File: src/rtl/ex_mem_reg.sv
// rtl/ex_mem_reg.sv - EX/MEM pipeline register with stall, bubble, flush and multi-cycle accumulate hold
//
// Purpose:
//   Registers the EX stage GPR and HI/LO write requests toward MEM.
//   Applies the boundary rules, in priority order: reset, flush, hold, bubble, advance.
//   Keeps the partial 64-bit product and the step count of a two-cycle
//   MADD/MADDU/MSUB/MSUBU while EX is stalled, and returns them to EX.
//   Every output is registered, so the latency is one cycle.
//
// Optional feature:
//   Define EX_MEM_PERF_CNT_EN to add the performance counters
//   perf_inst_o, perf_bubble_o and perf_acc_o.
//
// Packed field layouts:
//   wreg (38 bits) = {en[37], addr[36:32], data[31:0]}
//   hilo (65 bits) = {en[64], hi[63:32], lo[31:0]}
//
// Ports:
//   clk            pipeline clock; all state changes on the rising edge
//   rst            synchronous reset, active high
//   ex_stall_i     EX stage stalled this cycle
//   mem_stall_i    MEM stage stalled this cycle
//   flush_i        pipeline flush; clears the register contents
//   ex_wreg_i      GPR write request from EX
//   ex_hilo_i      HI/LO write request from EX
//   ex_acc_i       intermediate accumulate value from EX
//   ex_cnt_i       EX multi-cycle step count
//   mem_wreg_o     registered GPR write request to MEM
//   mem_hilo_o     registered HI/LO write request to MEM
//   ex_acc_o       held accumulate value returned to EX
//   ex_cnt_o       held step count returned to EX
//   perf_inst_o    (optional) ADVANCE cycles that carry a GPR or HI/LO write
//   perf_bubble_o  (optional) BUBBLE cycles
//   perf_acc_o     (optional) cycles spent in the ACC state

module ex_mem_reg #(
    parameter int CNT_W = 2,
    parameter int ACC_W = 64
) (
    input  logic             clk,
    input  logic             rst,
    input  logic             ex_stall_i,
    input  logic             mem_stall_i,
    input  logic             flush_i,
    input  logic [37:0]      ex_wreg_i,
    input  logic [64:0]      ex_hilo_i,
    input  logic [ACC_W-1:0] ex_acc_i,
    input  logic [CNT_W-1:0] ex_cnt_i,
    output logic [37:0]      mem_wreg_o,
    output logic [64:0]      mem_hilo_o,
    output logic [ACC_W-1:0] ex_acc_o,
    output logic [CNT_W-1:0] ex_cnt_o
`ifdef EX_MEM_PERF_CNT_EN
    ,
    output logic [31:0]      perf_inst_o,
    output logic [31:0]      perf_bubble_o,
    output logic [31:0]      perf_acc_o
`endif
);

    localparam logic RST_ENABLE = 1'b1;

    localparam int WREG_EN_BIT = 37;
    localparam int HILO_EN_BIT = 64;

    typedef enum logic {
        IDLE = 1'b0,
        ACC  = 1'b1
    } state_t;

    state_t state;

    // Classify the cycle once. Flush outranks the stall cases. A stalled MEM
    // holds whatever EX is doing, which also covers the illegal
    // ex_stall_i=0 / mem_stall_i=1 pairing.
    logic is_hold;
    logic is_bubble;
    logic is_advance;

    always_comb begin
        is_hold    = 1'b0;
        is_bubble  = 1'b0;
        is_advance = 1'b0;
        if (!flush_i) begin
            if (mem_stall_i) begin
                is_hold = 1'b1;
            end else if (ex_stall_i) begin
                is_bubble = 1'b1;
            end else begin
                is_advance = 1'b1;
            end
        end
    end

    always_ff @(posedge clk) begin
        if (rst == RST_ENABLE) begin
            mem_wreg_o <= '0;
            mem_hilo_o <= '0;
            ex_acc_o   <= '0;
            ex_cnt_o   <= '0;
            state      <= IDLE;
        end else if (flush_i) begin
            mem_wreg_o <= '0;
            mem_hilo_o <= '0;
            ex_acc_o   <= '0;
            ex_cnt_o   <= '0;
            state      <= IDLE;
        end else if (is_bubble) begin
            // EX is stuck: send a NOP to MEM and keep EX's partial result
            // so it can pick it up on its next cycle.
            mem_wreg_o <= '0;
            mem_hilo_o <= '0;
            ex_acc_o   <= ex_acc_i;
            ex_cnt_o   <= ex_cnt_i;
            if (ex_cnt_i != '0) begin
                state <= ACC;
            end
        end else if (is_advance) begin
            // Any multi-cycle op is finished once EX advances.
            mem_wreg_o <= ex_wreg_i;
            mem_hilo_o <= ex_hilo_i;
            ex_acc_o   <= '0;
            ex_cnt_o   <= '0;
            state      <= IDLE;
        end
        // is_hold: every register keeps its value.
    end

`ifdef EX_MEM_PERF_CNT_EN
    // These counters survive flushes and wrap naturally at 32 bits.
    always_ff @(posedge clk) begin
        if (rst == RST_ENABLE) begin
            perf_inst_o   <= '0;
            perf_bubble_o <= '0;
            perf_acc_o    <= '0;
        end else begin
            if (is_advance && (ex_wreg_i[WREG_EN_BIT] || ex_hilo_i[HILO_EN_BIT])) begin
                perf_inst_o <= perf_inst_o + 32'd1;
            end
            if (is_bubble) begin
                perf_bubble_o <= perf_bubble_o + 32'd1;
            end
            if (state == ACC) begin
                perf_acc_o <= perf_acc_o + 32'd1;
            end
        end
    end
`endif

    // While an accumulate is in flight, EX may only release its stall with a
    // live step count. The one exception is the cycle after a flush.
    acc_release_has_count: assert property (
        @(posedge clk) disable iff (rst == RST_ENABLE)
        ((state == ACC) && !ex_stall_i) |-> ((ex_cnt_i != '0) || $past(flush_i))
    );

endmodule

File: config.mk
export PLATFORM = asap7
export DESIGN_NAME = ex_mem_reg
export DESIGN_NICKNAME = d
export VERILOG_FILES = /design/src/rtl/ex_mem_reg.sv
export SDC_FILE = /design/constraint.sdc
export NUM_CORES = 1
export LEC_CHECK = 0
export BUFFER_PORTS_ARGS = -buffer_cell BUFx2_ASAP7_75t_R
export CORE_ASPECT_RATIO = 0.7
export CORE_UTILIZATION = 54
export CORNER = BC
export CTS_CLUSTER_SIZE = 16
export DETAILED_ROUTE_END_ITERATION = 6
export HOLD_SLACK_MARGIN = 2.0
export MAX_ROUTING_LAYER = M5
export PLACE_DENSITY_LB_ADDON = 0.05
export SLEW_MARGIN = 20
export SYNTH_ARGS = -nofsm -noshare
export SYNTH_HDL_FRONTEND = slang
export SYNTH_SLANG_ARGS = --single-unit
File: constraint.sdc
# times in ps, capacitances in fF
create_clock -name clk -period 185 [get_ports clk]
set_input_delay 18.5 -clock clk [delete_from_list [all_inputs] [get_ports clk]]
set_output_delay 18.5 -clock clk [all_outputs]
set_load 3 [all_outputs]
==> results.sh, run 1 <==
export IMPL_synth_distinct_cells=12
export IMPL_stdcell_count=1731
export IMPL_cp_end_kind="flip-flop"
export IMPL_fin_crit_sh=1.38
export IMPL_leakagePower_nw=118
export IMPL_ant_nets=0
export IMPL_cp_arrival_ps=311
export IMPL_outcome="finished, violations left"
export IMPL_yosys_warnings=1
export IMPL_dp_hpwl_um=1930
export IMPL_cts_resized=0
export IMPL_post_route_min_period_ps=256
export IMPL_clk_path_buf_depth=2
export IMPL_die_area_um2=267
export IMPL_drc_errors=0
export IMPL_swShare=0.239
export IMPL_drt_wl_total_um=3400
export IMPL_grt_max_degree=170
export IMPL_power_density_mw_per_mm2=20500
export IMPL_die_h_um=14.0
export IMPL_p_total_mw=3.49
export IMPL_worstSetupPathType="input port to flip-flop"
export IMPL_finalWorstSetupSlack_ps=-70.5
export IMPL_drt_vias_per_instance=6.26
export IMPL_path_max_fanout=169
export IMPL_hold_buffers=267
export IMPL_synthTopCellsByArea="DFFHQNx1, OA21x2, AND2x2"
export IMPL_cts_made_buffers=17
export IMPL_syn_nets=1095
export IMPL_avgSynthCellArea_um2=0.120
export IMPL_cts_reportedPaths_clkPinSlew_ps=14
export IMPL_cts_root_buffer="BUFx4"
export IMPL_startpoint_type="input port"
export IMPL_via_count=10800
export IMPL_ys_seq_area_frac=0.446
export IMPL_fin_worst_skew_ps=0
export IMPL_synth_top_cell_area_share=0.446
export IMPL_synth_top_area_cell="DFFHQNx1"
export IMPL_report_final_setup_viol=88
export IMPL_dp_cells=1293
export IMPL_coreArea_um2=202
export IMPL_grt_overflow=0
export IMPL_ys_ff_latch=169
export IMPL_p_sw_uw=834
export IMPL_ir_worst_vdd_uv=8520
export IMPL_num_io_pins=343
export IMPL_synth_common_cells="AND2x2, AND3x1, DFFHQNx1, INVx1, OA21x2"
export IMPL_hold_path_class="input port to flip-flop"
export IMPL_cts_tree="done"
export IMPL_rsz0062_at_grt="false"
export IMPL_worstPathRequired_ps=240
export IMPL_synth_xor_xnor_area_share=0
export IMPL_grt_usage=0.181
export IMPL_clk_latency_ps=61
export IMPL_synth_comb_area_leader="simple AND/OR/NAND/NOR gates"
export IMPL_tightest_slew_ps=486
export IMPL_fmax_mhz=3910
export IMPL_wl_per_cell_um=1.96
export IMPL_seqPwrFrac=0.408
export IMPL_place_congestion=0.603
export IMPL_fin_nets=1805
export IMPL_drv_cap=0
export IMPL_violations="max-slew violations, negative setup slack"
export IMPL_ctsHtreeMaxLevel=4
export IMPL_postCtsSetupBuffers=0
export IMPL_hold_viol_final=0
export IMPL_comb_power_share=0.163
export IMPL_synthToLayoutAreaGrowth_pct=54.0
export IMPL_synth_simple_area_share=0.269
export IMPL_row_count=44
export IMPL_syn_area_um2=110
export IMPL_synthArstFlopShare=0
export IMPL_cts_sinks=169
export IMPL_port_buffers=342
export IMPL_pwr_share_clk=0.429
export IMPL_dieWidth_um=19.1
export IMPL_fin_util=0.841
export IMPL_cell_internal_pwr_mw=2.65
export IMPL_grt_pass1_wl_um=4740
export IMPL_grt_pass1_vias=9717
export IMPL_drt_iter0_drc=217
export IMPL_post_synth_inst_count=921
export IMPL_tns_ps=-3844
export IMPL_synth_flop_cell="DFFHQNx1"
export IMPL_finalMaxSlewViolations=107
export IMPL_antenna_cells=0
export IMPL_start_util=0.546
export IMPL_drive_above_1_share=0.691
export IMPL_synth_fa_ha_area_frac=0
export IMPL_synth_compound_area_share=0.156
export IMPL_first_pass_iters=4
export IMPL_slew_headroom=-0.520
## state kept, by name, indices dropped and copies added, names as in the netlist
signal	count
ex_acc_o	64
mem_hilo_o	65
mem_wreg_o	38
ex_cnt_o	2
## layout by cell type (no fill, tap or decap)
| master | n |
|---|---|
| CKINVDCx5p33 | 1 |
| NOR2x2 | 1 |
| BUFx4f | 1 |
| INVx2 | 1 |
| BUFx6f | 12 |
| DFFHQNx1 | 169 |
| INVx6 | 3 |
| INVx3 | 2 |
| BUFx3 | 3 |
| AND3x1 | 169 |
| AND2x2 | 169 |
| BUFx24 | 6 |
| BUFx4 | 1 |
| BUFx2 | 749 |
| INVx1 | 169 |
| OA21x2 | 169 |
| INVx5 | 2 |
| BUFx10 | 16 |
## stage by stage
step	cell area (um2)	hold WS [ps]	setup slack, ps
after floorplan	110	32.6	67.2
after global placement	134	44.4	40.0
after detailed placement	134	44.7	37.7
after CTS	160	-20.4	36.6
after global routing	170	1.41	30.2
final	170	3.48	-70.5
## power by group through the flow
stage	Combinational (mW)	Sequential [mW]	Clock, mW
3_5_place_dp	0.374	1.47	0
6_report	0.568	1.42	1.50
5_1_grt	0.585	1.42	1.54
4_1_cts	0.489	1.42	1.50
2_1_floorplan	0.254	1.47	0
3_3_place_gp	0.374	1.47	0
## per-layer routing
layer  global-route usage  share of wire  vias up  routed length [um]
M7                      -              0        -                   0
M6                      -              0        0                   0
M5                 0.0511          0.058        0                 196
M4                 0.0623           0.12      227                 410
M3                  0.275           0.49      872                1660
M2                  0.292           0.33     5453                1130
M1                      -              -     4287                   -
## final cells by class
class | instances | area (um2)
clock buffer | 24 | 5.74
clock inverter | 7 | 0.919
fill | 835 | 32.1
inverter | 171 | 7.55
multi-input combinational | 508 | 47.0
sequential | 169 | 49.3
tap | 88 | 2.57
timing repair buffer | 764 | 57.0
## critical path, cell delays in order
cell	delay (ps)
BUFx3	15
BUFx24	23
AND2x2	68
OA21x2	19
BUFx2	13
## worst paths after layout
check                 from        endpoint  slack [ps]  cells past startpoint
max reg2reg    ex_acc_o[5]     ex_acc_o[5]          83                      4
max            mem_stall_i     ex_acc_o[5]         -71                      5
min          ex_hilo_i[55]  mem_hilo_o[55]           3                      5
min reg2reg   ex_acc_o[48]    ex_acc_o[48]          60                      3
## kinds of logic after synthesis
kind of cell    Yosys count
flops                   169
simple gates            339
compound gates          169
buf+inv                 244
Power figures use the tool's default switching activity.
==> inputs of run 2 (changes only) <==
CORE_UTILIZATION = 50   (was 54)
clock period = 240 ps   (was 185 ps; I/O delays follow)
==> results.sh, run 2 (synthesized netlist as in run 1, its figures left out) <==
export IMPL_leakagePower_nw=113
export IMPL_r2r_end="mem_wreg_o[8]"
export IMPL_cts_resized=0
export IMPL_dp_hpwl_um=1920
export IMPL_drc_errors=0
export IMPL_grt_pass1_wl_um=4570
export IMPL_worstPathRequired_ps=294
export IMPL_fin_worst_skew_ps=0
export IMPL_final_common_cell="BUFx2"
export IMPL_cts_made_buffers=17
export IMPL_grt_max_degree=170
export IMPL_rrSetupSlack_ps=155
export IMPL_stdcell_count=1662
export IMPL_p_total_mw=2.56
export IMPL_die_h_um=14.4
export IMPL_regMostFlops="mem_hilo_o"
export IMPL_hold_path_class="input port to flip-flop"
export IMPL_worstSetupPathType="input port to flip-flop"
export IMPL_post_route_min_period_ps=178
export IMPL_finalMaxSlewViolations=0
export IMPL_drv_cap=0
export IMPL_largest_register_ffs=65
export IMPL_synthToLayoutAreaGrowth_pct=49.2
export IMPL_place_congestion=0.595
export IMPL_via_count=10200
export IMPL_dp_cells=1291
export IMPL_fill_cells=1064
export IMPL_ant_nets=0
export IMPL_coreArea_um2=215
export IMPL_power_density_mw_per_mm2=15500
export IMPL_wl_per_cell_um=1.83
export IMPL_crit_start="mem_stall_i"
export IMPL_grt_usage=0.162
export IMPL_tightest_slew_ps=247
export IMPL_ctsHtreeMaxLevel=4
export IMPL_cts_root_buffer="BUFx4"
export IMPL_tns_ps=0
export IMPL_dieWidth_um=19.8
export IMPL_drt_wl_total_um=3050
export IMPL_grt_pass1_vias=9328
export IMPL_clk_path_buf_depth=2
export IMPL_slew_headroom=0.227
export IMPL_finalWorstSetupSlack_ps=62.4
export IMPL_die_area_um2=285
export IMPL_fmax_mhz=5630
export IMPL_row_count=45
export IMPL_ir_worst_vdd_uv=8040
export IMPL_cp_arrival_ps=231
export IMPL_reg2reg_from="mem_wreg_o[8]"
export IMPL_clk_latency_ps=62
export IMPL_r2r_cells=3
export IMPL_cp_end_kind="flip-flop"
export IMPL_report_final_setup_viol=0
export IMPL_cts_tree="done"
export IMPL_rsz0062_at_grt="false"
export IMPL_first_pass_iters=4
export IMPL_fin_crit_sh=0.740
export IMPL_grt_overflow=0
export IMPL_antenna_cells=0
export IMPL_crit_end="mem_wreg_o[32]"
export IMPL_place_ws_ps=69.0
export IMPL_min_path_cells=5
export IMPL_fin_nets=1733
export IMPL_top_regs="mem_hilo_o (65), ex_acc_o (64), mem_wreg_o (38)"
export IMPL_startpoint_type="input port"
export IMPL_port_buffers=342
export IMPL_drt_vias_per_instance=6.11
export IMPL_drt_iter0_drc=247
export IMPL_drive_above_1_share=0.677
export IMPL_cts_reportedPaths_clkPinSlew_ps=16
export IMPL_num_io_pins=343
export IMPL_outcome="completed"
export IMPL_cts_sinks=169
export IMPL_start_util=0.513
export IMPL_hold_viol_final=0
export IMPL_path_max_fanout=133
==> run 2: changes by cell type in the layout (fill, tap and decap cells not counted) <==
| cell | previous run | this run |
|---|---|---|
| CKINVDCx6p67 | 0 | 1 |
| INVx3 | 2 | 0 |
| BUFx2 | 749 | 680 |
| BUFx16f | 0 | 1 |
| BUFx24 | 6 | 3 |
| BUFx6f | 12 | 7 |
| INVx5 | 2 | 5 |
| BUFx12 | 0 | 1 |
| INVx6 | 3 | 2 |
| BUFx3 | 3 | 4 |
| CKINVDCx5p33 | 1 | 3 |
==> run 2: power by group <==
part / switching, mW / internal (mW)
Combinational: 0.179 / 0.234
Sequential: 0.00605 / 1.09
Clock: 0.464 / 0.583
==> run 2: through the flow <==
stage / cell area [um2] / utilization / hold WS, ps
after floorplan: 110 / - / 38.1
after global placement: 133 / 0.618 / 50.0
final: 165 / 0.765 / 6.77
after CTS: 159 / 0.739 / -15.1
after detailed placement: 133 / 0.618 / 50.1
after global routing: 165 / 0.765 / 2.12
==> run 2: final cells by class <==
cell class              count  area (um2)  area share
flip-flops and latches    169        49.3       0.299
inverters                 171        7.55      0.0459
well taps                  90        2.62      0.0159
clock inverters            10        1.95      0.0119
clock buffers              22        4.67      0.0283
multi-input cells         508        47.0       0.285
repair buffers            692        51.6       0.314
==> run 2: what timing repair did <==
item / 4_1_cts / 5_1_grt
setup buffers: 0 / 0
endpoints found under the hold margin: 169 / 36
hold buffers: 266 / 72
==> run 2: worst min path at each step <==
stage	startpoint	to	slack [ps]
after floorplan	ex_wreg_i[27]	mem_wreg_o[27]	38
after global placement	ex_hilo_i[17]	mem_hilo_o[17]	50
after detailed placement	ex_hilo_i[5]	mem_hilo_o[5]	50
after CTS	ex_acc_i[4]	ex_acc_o[4]	-15
after global routing	ex_hilo_i[58]	mem_hilo_o[58]	2
final	ex_hilo_i[58]	mem_hilo_o[58]	7
==> run 2: critical path: stages <==
cell     delay (ps)
BUFx3            15
BUFx24           22
BUFx16f          23
AND2x2           46
OA21x2           17
==> run 2: metal layers <==
metal / up-vias / wire (um) / GRT usage
M7: - / 0 / -
M6: 0 / 0 / -
M5: 0 / 186 / 0.0488
M4: 216 / 388 / 0.0552
M3: 739 / 1390 / 0.235
M2: 5062 / 1080 / 0.272
M1: 4144 / - / -
